===== src/rtl/imm_extend_pipe_pkg.sv =====
// Shared types for the immediate extender pipeline: extension modes and
// the skid-buffer occupancy states.
package imm_pkg;

  typedef enum logic [1:0] {
    EXT_ZERO = 2'b00,
    EXT_SIGN = 2'b01,
    EXT_SHL  = 2'b10,
    EXT_ONES = 2'b11
  } imm_mode_t;

  typedef enum logic [1:0] {
    BUF_EMPTY = 2'b00,
    BUF_ONE   = 2'b01,
    BUF_FULL  = 2'b10
  } buf_state_t;

endpackage


===== src/rtl/imm_extend_pipe_if.sv =====
// Decode-side and execute-side valid/ready bundle of the immediate extender.
interface imm_extend_pipe_if #(
  parameter int IN_W  = 4,
  parameter int OUT_W = 11
);
  import imm_pkg::*;

  logic             in_valid;
  logic             in_ready;
  logic [IN_W-1:0]  in_data;
  imm_mode_t        in_mode;
  logic             out_valid;
  logic             out_ready;
  logic [OUT_W-1:0] out_data;
  logic             out_ovf;

  modport master (
    output in_valid, in_data, in_mode, out_ready,
    input  in_ready, out_valid, out_data, out_ovf
  );

  modport slave (
    input  in_valid, in_data, in_mode, out_ready,
    output in_ready, out_valid, out_data, out_ovf
  );

endinterface


===== src/rtl/imm_extend_pipe_skid_fifo2.sv =====
// Two-entry valid/ready skid buffer: head is always the entry on offer,
// tail only holds the second entry while the consumer stalls.
module skid_fifo2
  import imm_pkg::*;
#(
  parameter int W = 12
) (
  input  logic         clk,
  input  logic         rst,
  input  logic         push_valid,
  output logic         push_ready,
  input  logic [W-1:0] push_data,
  output logic         pop_valid,
  input  logic         pop_ready,
  output logic [W-1:0] pop_data
);

  buf_state_t   state, state_next;
  logic [W-1:0] head, head_next;
  logic [W-1:0] tail, tail_next;
  logic         push, pop;

  assign push_ready = (state != BUF_FULL) && !rst;
  assign pop_valid  = (state != BUF_EMPTY);
  assign pop_data   = head;
  assign push       = push_valid && push_ready;
  assign pop        = pop_valid && pop_ready;

  always_ff @(posedge clk) begin
    if (rst) begin
      state <= BUF_EMPTY;
      head  <= '0;
      tail  <= '0;
    end else begin
      state <= state_next;
      head  <= head_next;
      tail  <= tail_next;
    end
  end

  // In ONE with push and pop together the new entry goes straight to head.
  always_comb begin
    state_next = state;
    head_next  = head;
    tail_next  = tail;
    case (state)
      BUF_EMPTY: begin
        if (push) begin
          head_next  = push_data;
          state_next = BUF_ONE;
        end
      end
      BUF_ONE: begin
        if (push && pop) begin
          head_next = push_data;
        end else if (push) begin
          tail_next  = push_data;
          state_next = BUF_FULL;
        end else if (pop) begin
          state_next = BUF_EMPTY;
        end
      end
      BUF_FULL: begin
        if (pop) begin
          head_next  = tail;
          state_next = BUF_ONE;
        end
      end
      default: state_next = BUF_EMPTY;
    endcase
  end

endmodule


===== src/rtl/imm_extend_pipe.sv =====
// Pipelined immediate extender: combinational zero/sign/shift/one-fill
// extension at push, buffered with its overflow flag in a 2-entry skid FIFO.
module imm_extend_pipe
  import imm_pkg::*;
#(
  parameter int IN_W  = 4,
  parameter int OUT_W = 11,
  parameter int SHAMT = 1
) (
  input logic                clk,
  input logic                rst,
  imm_extend_pipe_if.slave   bus
);

  generate
    if (IN_W < 1 || OUT_W < IN_W || SHAMT < 0 || SHAMT >= OUT_W) begin : g_bad_params
      $error("imm_extend_pipe: illegal parameters IN_W=%0d OUT_W=%0d SHAMT=%0d",
             IN_W, OUT_W, SHAMT);
    end
  endgenerate

  // LOW_MASK covers the raw immediate bits, TOP_MASK the top SHAMT+1 bits.
  localparam logic [OUT_W-1:0] LOW_MASK = {OUT_W{1'b1}} >> (OUT_W - IN_W);
  localparam logic [OUT_W-1:0] TOP_MASK = {OUT_W{1'b1}} >> (OUT_W - 1 - SHAMT);

  logic [OUT_W-1:0] zero_ext, ones_ext, sign_ext, shl_ext, top_bits;
  logic [OUT_W-1:0] ext_data;
  logic             ext_ovf;
  logic [OUT_W:0]   fifo_in, fifo_out;

  assign zero_ext = OUT_W'(bus.in_data);
  assign ones_ext = zero_ext | ~LOW_MASK;
  assign sign_ext = bus.in_data[IN_W-1] ? ones_ext : zero_ext;
  assign shl_ext  = sign_ext << SHAMT;
  assign top_bits = sign_ext >> (OUT_W - 1 - SHAMT);

  always_comb begin
    ext_data = '0;
    ext_ovf  = 1'b0;
    case (bus.in_mode)
      EXT_ZERO: ext_data = zero_ext;
      EXT_SIGN: ext_data = sign_ext;
      EXT_SHL: begin
        ext_data = shl_ext;
        ext_ovf  = (top_bits != '0) && (top_bits != TOP_MASK);
      end
      EXT_ONES: ext_data = ones_ext;
      default:  ext_data = '0;
    endcase
  end

  assign fifo_in = {ext_ovf, ext_data};

  skid_fifo2 #(
    .W(OUT_W + 1)
  ) u_fifo (
    .clk       (clk),
    .rst       (rst),
    .push_valid(bus.in_valid),
    .push_ready(bus.in_ready),
    .push_data (fifo_in),
    .pop_valid (bus.out_valid),
    .pop_ready (bus.out_ready),
    .pop_data  (fifo_out)
  );

  assign bus.out_ovf  = fifo_out[OUT_W];
  assign bus.out_data = fifo_out[OUT_W-1:0];

endmodule


===== src/flat_wrapper.sv =====
// flat-port wrapper written by rule: the top's interface ports become plain ports
module imm_extend_pipe_flat import imm_pkg::*;
#(
  parameter int IN_W  = 4,
  parameter int OUT_W = 11,
  parameter int SHAMT = 1
)
  (clk, rst, bus_in_valid, bus_in_data, bus_in_mode, bus_out_ready, bus_in_ready, bus_out_valid, bus_out_data, bus_out_ovf);
  imm_extend_pipe_if #(.IN_W(IN_W), .OUT_W(OUT_W)) bus_i ();
  input logic clk;
  input logic rst;
  input wire logic [$bits(bus_i.in_valid)-1:0] bus_in_valid;
  input wire logic [$bits(bus_i.in_data)-1:0] bus_in_data;
  input wire logic [$bits(bus_i.in_mode)-1:0] bus_in_mode;
  input wire logic [$bits(bus_i.out_ready)-1:0] bus_out_ready;
  output wire logic [$bits(bus_i.in_ready)-1:0] bus_in_ready;
  output wire logic [$bits(bus_i.out_valid)-1:0] bus_out_valid;
  output wire logic [$bits(bus_i.out_data)-1:0] bus_out_data;
  output wire logic [$bits(bus_i.out_ovf)-1:0] bus_out_ovf;
  assign bus_i.in_valid = bus_in_valid;
  assign bus_i.in_data = bus_in_data;
  assign bus_i.in_mode = bus_in_mode;
  assign bus_i.out_ready = bus_out_ready;
  assign bus_in_ready = bus_i.in_ready;
  assign bus_out_valid = bus_i.out_valid;
  assign bus_out_data = bus_i.out_data;
  assign bus_out_ovf = bus_i.out_ovf;
  imm_extend_pipe #(.IN_W(IN_W), .OUT_W(OUT_W), .SHAMT(SHAMT)) u_core (.clk(clk), .rst(rst), .bus(bus_i));
endmodule

===== config.mk =====
export PLATFORM = asap7
export DESIGN_NAME = imm_extend_pipe_flat
export DESIGN_NICKNAME = d
export VERILOG_FILES = /design/src/rtl/imm_extend_pipe_pkg.sv /design/src/rtl/imm_extend_pipe_if.sv /design/src/rtl/imm_extend_pipe_skid_fifo2.sv /design/src/rtl/imm_extend_pipe.sv /design/src/flat_wrapper.sv
export SDC_FILE = /design/constraint.sdc
export NUM_CORES = 1
export LEC_CHECK = 0
export BUFFER_PORTS_ARGS = -buffer_cell BUFx2_ASAP7_75t_R
export CAP_MARGIN = 20
export CORE_ASPECT_RATIO = 0.75
export CORE_MARGIN = 1.2
export CORE_UTILIZATION = 45
export CORNER = WC
export CTS_CLUSTER_DIAMETER = 15
export DETAILED_ROUTE_END_ITERATION = 12
export PLACE_DENSITY = 0.71
export SLEW_MARGIN = 10
export SYNTH_ARGS = -nofsm -noshare
export SYNTH_HDL_FRONTEND = slang
export SYNTH_SLANG_ARGS = --single-unit

===== constraint.sdc =====
# times in ps, capacitances in fF
create_clock -name clk -period 531 [get_ports clk]
set_input_delay 106.2 -clock clk [delete_from_list [all_inputs] [get_ports clk]]
set_output_delay 106.2 -clock clk [all_outputs]
set_load 2 [all_outputs]

==> summary.md, run 1 <==
| Metric | Value |
|---|---|
| Setup TNS | `0 ps` |
| Vias | `807` |
| Net count, final | `around 120` |
| Synth Area per Inst | `0.114 µm²` |
| Global-route wire length before repair | `approximately 330 µm` |
| Final wirelength | `199 µm` |
| Worst Hold Margin | `approximately 86 ps` |
| P per Cell Area | `approximately 3700 nW/µm²` |
| Startpoint types | `flip-flop` |
| Seq/Total Area, Yosys | `0.310` |
| Synth Warn # | `1` |
| Critical Path RT | `425 ps` |
| Rows | `15` |
| Final hold violations | `0` |
| Die H | `6.74 µm` |
| Routed length per instance | `~1.5 µm` |
| Fin. max-slew vios | `0` |
| Synth Net Count | `between 100 and 150` |
| Drc violations | `0` |
| Worst path max stage delay | `between 100 and 150 ps` |
| Vias in the first global route | `between 700 and 800` |
| Critical Path AT | `roughly 350 ps` |
| Max Cap Violations | `0` |
| Die footprint | `55.1 µm²` |
| DR pass1 iterations | `2` |
| Placed instance area | `~12 µm²` |
| Final period util | `0.860` |
| Vias/cell | `about 6` |
| Total global-route track usage | `0.0476` |
| Core area | `23.2 µm²` |
| Post-synth top cells | `12 x BUFx2, 12 x DFFHQNx1, 12 x NAND2x1, 11 x INVx1` |
| Status | `finished, final reports clean` |
| Overflow after GRT | `0` |
| Post-layout min period | `roughly 460 ps` |
| Antenna Violating Nets Remaining | `0` |
| Fmax | `2.19 GHz` |
| CP Cell Sequence | `INVx1 > AND2x2 > NOR2x1 > BUFx2` |
| Clock latency on the worst-skew pair | `approximately 59 ps` |
| Yosys top cell area share | `0.310` |
| Worst Tran Pin Value | `around 130 ps` |
| Ant. Diodes | `0` |
| Die Width | `approximately 8.2 µm` |
| Number of synthesized register bits | `12` |
| TritonCTS buffer count | `3` |
| Post-CTS Resized | `0` |
| Setup-failing EPs final | `0` |
| Max H-tree Level | `1` |
| Post-synthesis async set-or-reset flop share | `0` |
| DPL Wire Length | `between 150 and 200 µm` |
| Post-Syn Instances | `99` |
| Clock root buffer master | `BUFx2` |
| Fin area | `12.5 µm²` |
| M2 WL | `86 µm` |
| Clock slew at reported path FFs | `between 30 and 40 ps` |
| Placed insts | `around 130` |
| Min-Delay Path Class | `reg2reg` |
| Port Buffers | `22` |
| WHS Path Cells | `1` |
| WL M3 | `around 80 µm` |
| Initial DRC Count | `30` |
| Setup Fix Bufs, Post-CTS | `0` |
| # clock sinks | `12` |
| Leakage | `between 0.1 and 0.15 µW` |
| Synth unique cells | `22` |
| CP Capture Type | `output port` |
| Routability cong. | `a little over 0.5` |
| Area growth syn-to-layout | `10.7%` |
| Clock skew | `around 4.1 ps` |
| Fillers | `around 130` |
| Synth Flop Type | `DFFHQNx1` |
| Initial Utilization | `0.487` |
| CTS tree | `built` |
| Path depth of the worst reg2reg path | `4` |
| Headroom to the max-slew limit | `0.589` |
| Largest net degree at the start of global routing | `12` |
| RSZ-0062 raised after global routing | `no` |
| Most area-consuming cells after synthesis | `DFFHQNx1 31%, NAND2x1 9.3%, BUFx2 7.8%` |
| Final Non-Filler Cells | `roughly 140` |
| CTS max path bufs | `2` |
| Share of cells above drive strength 1 | `0.387` |
| Peak supply drop | `1.57 mV` |
| CP Class | `reg2out` |
| I/O pins | `24` |
| Leading area contributor after synthesis | `DFFHQNx1` |
| Finished Core Util | `0.539` |
| Master of the slowest instance on the critical path | `DFFHQNx1` |
| M4 Routed Length | `22 µm` |
| Crit Path Max Fanout | `8` |
| Mapped Area | `between 10 and 15 µm²` |
| Post-CTS Hold Buffers | `0` |
critical path: cells and delay by family (launching register included):
| kind | cells | cell delay (ps) |
|---|---|---|
| buffers and inverters | 2 | 92 |
| flip-flops | 1 | 113 |
| AND/OR/NAND/NOR | 2 | 85 |
power by group:
group	switching [µW]	internal [µW]	leakage (µW)
logic	6.04	5.79	0.109
registers	1.07	22.6	0.0316
clock network	6.46	4.53	0.00283
total	13.6	32.9	0.143
final timing paths:
path / start / endpoint / slack, ps
worst min-delay path: u_core.u_fifo.pop_data[0] / u_core.u_fifo.pop_data[0] / 86
worst max-delay path: u_core.u_fifo.state[1] / bus_in_ready / 74
worst max register to register: u_core.u_fifo.state[1] / u_core.u_fifo.tail[2] / 174
worst min register to register: u_core.u_fifo.pop_data[0] / u_core.u_fifo.pop_data[0] / 86
metrics by stage:
| stage | total power (µW) | setup slack, ps |
|---|---|---|
| final | 46.6 | 74.1 |
| after global routing | 48.4 | 61.8 |
| after CTS | 46.7 | 76.4 |
| after detailed placement | 36.4 | 148 |
| after global placement | 36.4 | 154 |
| after floorplan | 34.5 | 181 |
cells by family after synthesis:
logic type | synth area share
compound gates | 0.280
fa+ha+maj | 0.0116
buf+inv | 0.183
flops | 0.310
other cells | 0.00388
simple gates | 0.211
cell type report:
type                    instances  area [µm²]  area share
clock buffers                   3       0.219      0.0175
inverters                      12       0.583      0.0467
multi-input cells              56        5.67       0.454
flip-flops and latches         12        3.50       0.280
well taps                      30       0.875      0.0700
tie cells                       1      0.0437     0.00350
repair buffers                 22        1.60       0.128
routing by layer:
| layer | share of wire | vias up | track usage |
|---|---|---|---|
| M7 | 0 | - | 0 |
| M6 | 0 | 0 | 0 |
| M4 | 0.11 | 8 | 0.0202 |
| M2 | 0.43 | 406 | 0.109 |
| M3 | 0.40 | 54 | 0.0803 |
| M1 | - | 339 | - |
| M5 | 0.045 | 0 | 0.0256 |
cell usage in the layout, fill, tap and decap left out, types with 4 or more instances in the layout:
master	n
AND3x1	4
AO21x1	7
AO32x1	4
BUFx2	25
DFFHQNx1	12
INVx1	11
NAND2x1	12
NOR2x1	6
OA211x2	7
OA21x2	5
state kept, by name (all words and copies together) (netlist names):
| register | flops |
|---|---|
| u_core.u_fifo.tail | 5 |
| u_core.u_fifo.pop_data | 5 |
| u_core.u_fifo.state | 2 |
(Power assumes the default switching activity.)
==> run 2, diff against run 1 <==
--- a/config.mk
+++ b/config.mk
@@ -13,7 +13,7 @@
 export CORNER = WC
 export CTS_CLUSTER_DIAMETER = 15
 export DETAILED_ROUTE_END_ITERATION = 12
-export PLACE_DENSITY = 0.71
+export PLACE_DENSITY = 0.73
 export SLEW_MARGIN = 10
 export SYNTH_ARGS = -nofsm -noshare
 export SYNTH_HDL_FRONTEND = slang
==> run 2 against run 1 <==
  * Wire length is 0.50% higher
  * Design area rose by 0.93%
  * First-iteration DRC count up 13%
  * Critical path type unchanged
  * Largest power group unchanged
  * Highest routed layer unchanged
==> summary.md, run 2 (synthesized netlist as in run 1, its figures left out) <==
| Metric | Value |
|---|---|
| Status | `finished, final reports clean` |
| Max H-tree Level | `1` |
| P per Cell Area | `3960 nW/µm²` |
| Final hold violations | `0` |
| Setup Fix Bufs, Post-CTS | `0` |
| Most common cell after layout, fill and taps aside | `BUFx2` |
| Setup slack, reg-to-reg | `about 170 ps` |
| Drc violations | `0` |
| Path depth of the worst reg2reg path | `4` |
| CP Class | `reg2out` |
| Finished Core Util | `0.544` |
| Die Width | `roughly 8 µm` |
| Ant. Diodes | `0` |
| Initial DRC Count | `34` |
| Routability cong. | `just under 0.5` |
| Global-route wire length before repair | `335 µm` |
| CTS max path bufs | `2` |
| Leakage | `between 0.1 and 0.15 µW` |
| Origin of the worst min-delay path | `rst` |
| Vias in the first global route | `761` |
| Antenna Violating Nets Remaining | `0` |
| Area growth syn-to-layout | `11.8%` |
| Clock slew at reported path FFs | `36 ps` |
| Routed length per instance | `approximately 1.5 µm` |
| Setup TNS | `0 ps` |
| Peak supply drop | `1.64 mV` |
| I/O pins | `24` |
| Crit Path Max Fanout | `8` |
| CP Capture Type | `output port` |
| Net count, final | `118` |
| Most frequent cells in the layout | `25 x BUFx2, 12 x NAND2x1, 12 x DFFHQNx1` |
| Total global-route track usage | `0.0487` |
| # clock sinks | `12` |
| Critical Path RT | `roughly 420 ps` |
| Clock latency on the worst-skew pair | `slightly above 60 ps` |
| Worst Tran Pin Value | `about 130 ps` |
| Setup-failing EPs final | `0` |
| Rows | `15` |
| Headroom to the max-slew limit | `0.598` |
| Fin. max-slew vios | `0` |
| Final wirelength | `~200 µm` |
| TritonCTS buffer count | `3` |
| Worst Hold Margin | `about 85 ps` |
| Share of cells above drive strength 1 | `0.393` |
| Post-CTS Hold Buffers | `0` |
| Reg-to-reg startpoint | `u_core.u_fifo.state[1]` |
| Hold Path End | `u_core.u_fifo.pop_data[0]` |
| Startpoint types | `flip-flop` |
| R2r endpoint | `u_core.u_fifo.pop_data[0]` |
| Critical Path AT | `~350 ps` |
| Die H | `6.74 µm` |
| DR pass1 iterations | `2` |
| Clock root buffer master | `BUFx2` |
| Core area | `~23 µm²` |
| Area of the multi-input gates | `5.67 µm²` |
| Initial Utilization | `0.487` |
| Setup WS pre-CTS | `roughly 150 ps` |
| Fmax | `roughly 2.2 GHz` |
| Setup ws final | `75.5 ps` |
| WHS Path Cells | `2` |
| Vias/cell | `roughly 6.1` |
| Min-Delay Path Class | `in2reg` |
| Final period util | `0.858` |
| Overflow after GRT | `0` |
| Clock skew | `3.94 ps` |
| Post-CTS Resized | `0` |
| Port Buffers | `22` |
| CTS tree | `built` |
| Die footprint | `55.1 µm²` |
| Largest net degree at the start of global routing | `12` |
| DPL Wire Length | `about 160 µm` |
| Vias | `between 800 and 900` |
| Reg area | `3.50 µm²` |
| Max Cap Violations | `0` |
| Fillers | `roughly 130` |
| Post-layout min period | `456 ps` |
| RSZ-0062 raised after global routing | `no` |
[run 2: cell count changes in the layout (fill, tap and decap cells not counted)]
cell    before  now
BUFx4f       0    1
[run 2: layout make-up]
| cell class | count | area share |
|---|---|---|
| multi-input cells | 56 | 0.450 |
| tie cells | 1 | 0.00347 |
| well taps | 30 | 0.0694 |
| flip-flops and latches | 12 | 0.277 |
| repair buffers | 22 | 0.127 |
| clock buffers | 4 | 0.0266 |
| inverters | 12 | 0.0462 |
[run 2: through the flow]
stage	total power, µW	instances	area (µm²)
global placement	36.4	133	12.3
floorplan	34.5	99	11.3
CTS	50.2	137	12.6
finish	49.9	137	12.6
detailed placement	36.4	133	12.3
global route	51.7	137	12.6
[run 2: worst max-delay path: stages (launching register included)]
cell	delay, ps
DFFHQNx1	114
INVx1	51
AND2x2	61
NOR2x1	23
BUFx2	38
[run 2: worst max path at each step]
stage / startpoint / to / slack (ps) / cells after the start
2_1_floorplan: rst / u_core.u_fifo.tail[1] / 181 / 6
3_3_place_gp: u_core.u_fifo.state[1] / bus_in_ready / 154 / 4
3_5_place_dp: u_core.u_fifo.state[1] / bus_in_ready / 149 / 4
4_1_cts: u_core.u_fifo.state[1] / bus_in_ready / 75 / 4
5_1_grt: u_core.u_fifo.state[1] / bus_in_ready / 59 / 4
6_report: u_core.u_fifo.state[1] / bus_in_ready / 75 / 4
[run 2: where the power goes]
part           switching (µW)  total [µW]  internal, µW
Combinational            6.03        11.9          5.79
Clock                    7.18        14.4          7.17
Sequential               1.06        23.6          22.5
[run 2: metal layers]
metal,routed length [µm],track usage,vias up
M7,0,0,-
M6,0,0,0
M5,10,0.0173,0
M4,25,0.0292,14
M3,79,0.0815,65
M2,84,0.111,418
M1,-,-,340
==> run 3, diff against run 2 <==
--- a/config.mk
+++ b/config.mk
@@ -5,6 +5,7 @@
 export SDC_FILE = /design/constraint.sdc
 export NUM_CORES = 1
 export LEC_CHECK = 0
+export ABC_AREA = 1
 export BUFFER_PORTS_ARGS = -buffer_cell BUFx2_ASAP7_75t_R
 export CAP_MARGIN = 20
 export CORE_ASPECT_RATIO = 0.75
@@ -13,7 +14,7 @@
 export CORNER = WC
 export CTS_CLUSTER_DIAMETER = 15
 export DETAILED_ROUTE_END_ITERATION = 12
-export PLACE_DENSITY = 0.73
+export PLACE_DENSITY = 0.71
 export SLEW_MARGIN = 10
 export SYNTH_ARGS = -nofsm -noshare
 export SYNTH_HDL_FRONTEND = slang
==> run 3 against run 2 <==
  * Total power is 4.9% higher
  * Sequential power is 3% lower
  * Final cell count is 23% higher
  * Synthesized cell count is 24% higher
  * Critical path depth is 1 lower
  * Flip-flop and latch count stayed put
  * Clock power hardly changed
  * Worst setup slack better by 37 ps
  * Via count is 16% higher
  * Die area is 18% higher
  * Global-route usage is 0.13 points lower
  * Highest routed layer unchanged
==> summary.md, run 3 <==
| Metric | Value |
|---|---|
| Crit path buf inv count | `2` |
| TritonCTS buffer count | `3` |
| Status | `finished, final reports clean` |
| Most Used Layer, Global Route | `M2` |
| Routed length per instance | `1.34 µm` |
| Antenna Violating Nets Remaining | `0` |
| Main combinational cell family by area after synthesis | `compound AO/OA/AOI/OAI gates` |
| Headroom to the max-slew limit | `0.435` |
| M2 WL | `92 µm` |
| M2 Resource Use GR | `0.107` |
| WL M3 | `approximately 95 µm` |
| Path depth of the worst reg2reg path | `5` |
| Yosys top cell area share | `0.243` |
| Min-Delay Path Class | `in2reg` |
| Synth Flop Type | `DFFHQNx1` |
| DR pass1 iterations | `2` |
| Post-CTS Resized | `0` |
| I/O pins | `24` |
| Most common cell after layout, fill and taps aside | `BUFx2` |
| RSZ-0062 raised after global routing | `no` |
| Total global-route track usage | `0.0474` |
| Leading area contributor after synthesis | `DFFHQNx1` |
| Peak supply drop | `0.742 mV` |
| Die H | `7.30 µm` |
| Post-CTS Hold Buffers | `0` |
| # clock sinks | `12` |
| Clock latency on the worst-skew pair | `approximately 62 ps` |
| Finished Core Util | `0.527` |
| Post-Syn Instances | `123` |
| Final Non-Filler Cells | `~170` |
| CP Capture Type | `output port` |
| Global-route wire length before repair | `381 µm` |
| Simple-gate area share of the yosys netlist | `0.254` |
| Origin of the worst min-delay path | `rst` |
| P per Cell Area | `3340 nW/µm²` |
| Port Buffers | `22` |
| Compound-Gate Fraction of Synth Area | `0.280` |
| Synth unique cells | `25` |
| Seq/Total Area, Yosys | `0.243` |
| Crit Path Max Fanout | `7` |
| Setup-failing EPs final | `0` |
| Post-synthesis adder-cell area fraction | `0.00911` |
| Critical Path AT | `just over 300 ps` |
| Most area-consuming cells after synthesis | `DFFHQNx1 24%, OAI21x1 19%, NAND2x1 7.3%` |
| Mapped Area | `around 14 µm²` |
| Synth Warn # | `1` |
| CP Class | `reg2out` |
| Initial Utilization | `0.484` |
| Setup TNS | `0 ps` |
| M4 Routed Length | `around 24 µm` |
| Setup ws final | `~110 ps` |
| Synth Net Count | `133` |
| Worst Tran Pin Value | `approximately 180 ps` |
| CP Cell Sequence | `INVx5 > AOI21x1 > BUFx2` |
| CTS tree | `built` |
| Clock root buffer master | `BUFx2` |
| Fillers | `between 150 and 200` |
| Die footprint | `approximately 65 µm²` |
| Worst path max stage delay | `about 140 ps` |
| Ant. Diodes | `0` |
| Max H-tree Level | `1` |
| Routability cong. | `0.486` |
| Vias/cell | `between 5 and 6` |
| XOR/XNOR Fraction of Synth Area | `0` |
| Number of synthesized register bits | `12` |
| Area growth syn-to-layout | `8.91%` |
| Post-layout min period | `roughly 420 ps` |
| Placed insts | `165` |
| Initial DRC Count | `27` |
| Drc violations | `0` |
| Critical Path RT | `around 420 ps` |
| R2r endpoint | `u_core.u_fifo.pop_data[1]` |
| Setup slack, reg-to-reg | `about 150 ps` |
| Vias in the first global route | `921` |
| Hold Path End | `u_core.u_fifo.tail[0]` |
| Master of the slowest instance on the critical path | `DFFHQNx1` |
| Rows | `17` |
| DPL Wire Length | `189 µm` |
| Clock slew at reported path FFs | `about 38 ps` |
| Setup Fix Bufs, Post-CTS | `0` |
| WHS Path Cells | `2` |
| Most frequent cells in the layout | `25 x BUFx2, 24 x OAI21x1, 23 x INVx1` |
| Overflow after GRT | `0` |
| Most frequent cell after synthesis | `OAI21x1` |
| Reg-to-reg startpoint | `u_core.u_fifo.state[1]` |
| Share of cells above drive strength 1 | `0.281` |
| Final period util | `0.787` |
| Core area | `29.7 µm²` |
| Fmax | `roughly 2.4 GHz` |
| Vias | `~970` |
| Leakage | `between 0.15 and 0.2 µW` |
| Fin. max-slew vios | `0` |
| Startpoint types | `flip-flop` |
| Max Cap Violations | `0` |
| Net count, final | `around 150` |
| Worst Hold Margin | `around 90 ps` |
| GR M3 Demand/Resource | `0.0812` |
| Post-synthesis async set-or-reset flop share | `0` |
| Final wirelength | `226 µm` |
| Die Width | `about 8.9 µm` |
| Synth Area per Inst | `0.117 µm²` |
| Final hold violations | `0` |
| M4 usage | `0.0269` |
| Clock skew | `approximately 4.6 ps` |
| Post-synth top cells | `24 x OAI21x1, 23 x INVx1, 12 x DFFHQNx1, 12 x NAND2x1, 8 x AOI21x1` |
| CTS max path bufs | `2` |
| Top cell family by delay on the critical path | `flip-flops` |
| Largest net degree at the start of global routing | `12` |
| Setup WS pre-CTS | `between 100 and 150 ps` |
[run 3: cell count changes after synthesis, moves of 3 or more]
cell and change:
OAI21x1 +24, INVx1 +12, AOI21x1 +8, AO21x1 -6, NAND3x1 +6, OA211x2 -6
BUFx2 -5, AO32x1 -4, NOR2x2 +4, OA21x2 -4, AO221x1 -3, BUFx3 -3
[run 3: layout make-up]
class	instances	area, µm²	area share
flip-flops and latches	12	3.50	0.223
well taps	34	0.991	0.0632
multi-input cells	69	7.83	0.499
repair buffers	22	1.60	0.102
inverters	27	1.39	0.0883
clock buffers	4	0.335	0.0214
tie cells	1	0.0437	0.00279
[run 3: power by group]
part / leakage [µW] / internal (µW) / switching (µW) / total [µW]
combinational: 0.135 / 5.32 / 9.32 / 14.8
sequential: 0.0316 / 22.2 / 0.651 / 22.9
clock: 0.00471 / 7.17 / 7.54 / 14.7
[run 3: metrics by stage]
step           cell area, µm²  power, µW
4_1_cts                  15.7       52.5
6_report                 15.7       52.4
5_1_grt                  15.7       54.4
2_1_floorplan            14.4       36.7
3_5_place_dp             15.4       38.6
3_3_place_gp             15.4       38.5
[run 3: worst max-delay path by stage]
stage / from / endpoint / slack, ps / depth (start not counted)
2_1_floorplan: bus_out_ready / u_core.u_fifo.pop_data[9] / 203 / 6
3_3_place_gp: rst / u_core.u_fifo.pop_data[3] / 147 / 7
3_5_place_dp: rst / u_core.u_fifo.pop_data[3] / 142 / 7
4_1_cts: u_core.u_fifo.state[1] / bus_in_ready / 111 / 3
5_1_grt: u_core.u_fifo.state[1] / bus_in_ready / 99 / 3
6_report: u_core.u_fifo.state[1] / bus_in_ready / 113 / 3
[run 3: cell families after synthesis]
| logic type | count (synthesis) |
|---|---|
| AOI/OAI and AO/OA | 35 |
| DFF | 12 |
| and+or+nand+nor | 33 |
| buffers and inverters | 41 |
| other | 1 |
| adders and majority gates | 1 |
[run 3: per-layer routing]
| metal | up-vias | part of all wire |
|---|---|---|
| M1 | 397 | - |
| M2 | 510 | 0.41 |
| M3 | 51 | 0.42 |
| M6 | 0 | 0 |
| M5 | 0 | 0.058 |
| M7 | - | 0 |
| M4 | 14 | 0.11 |
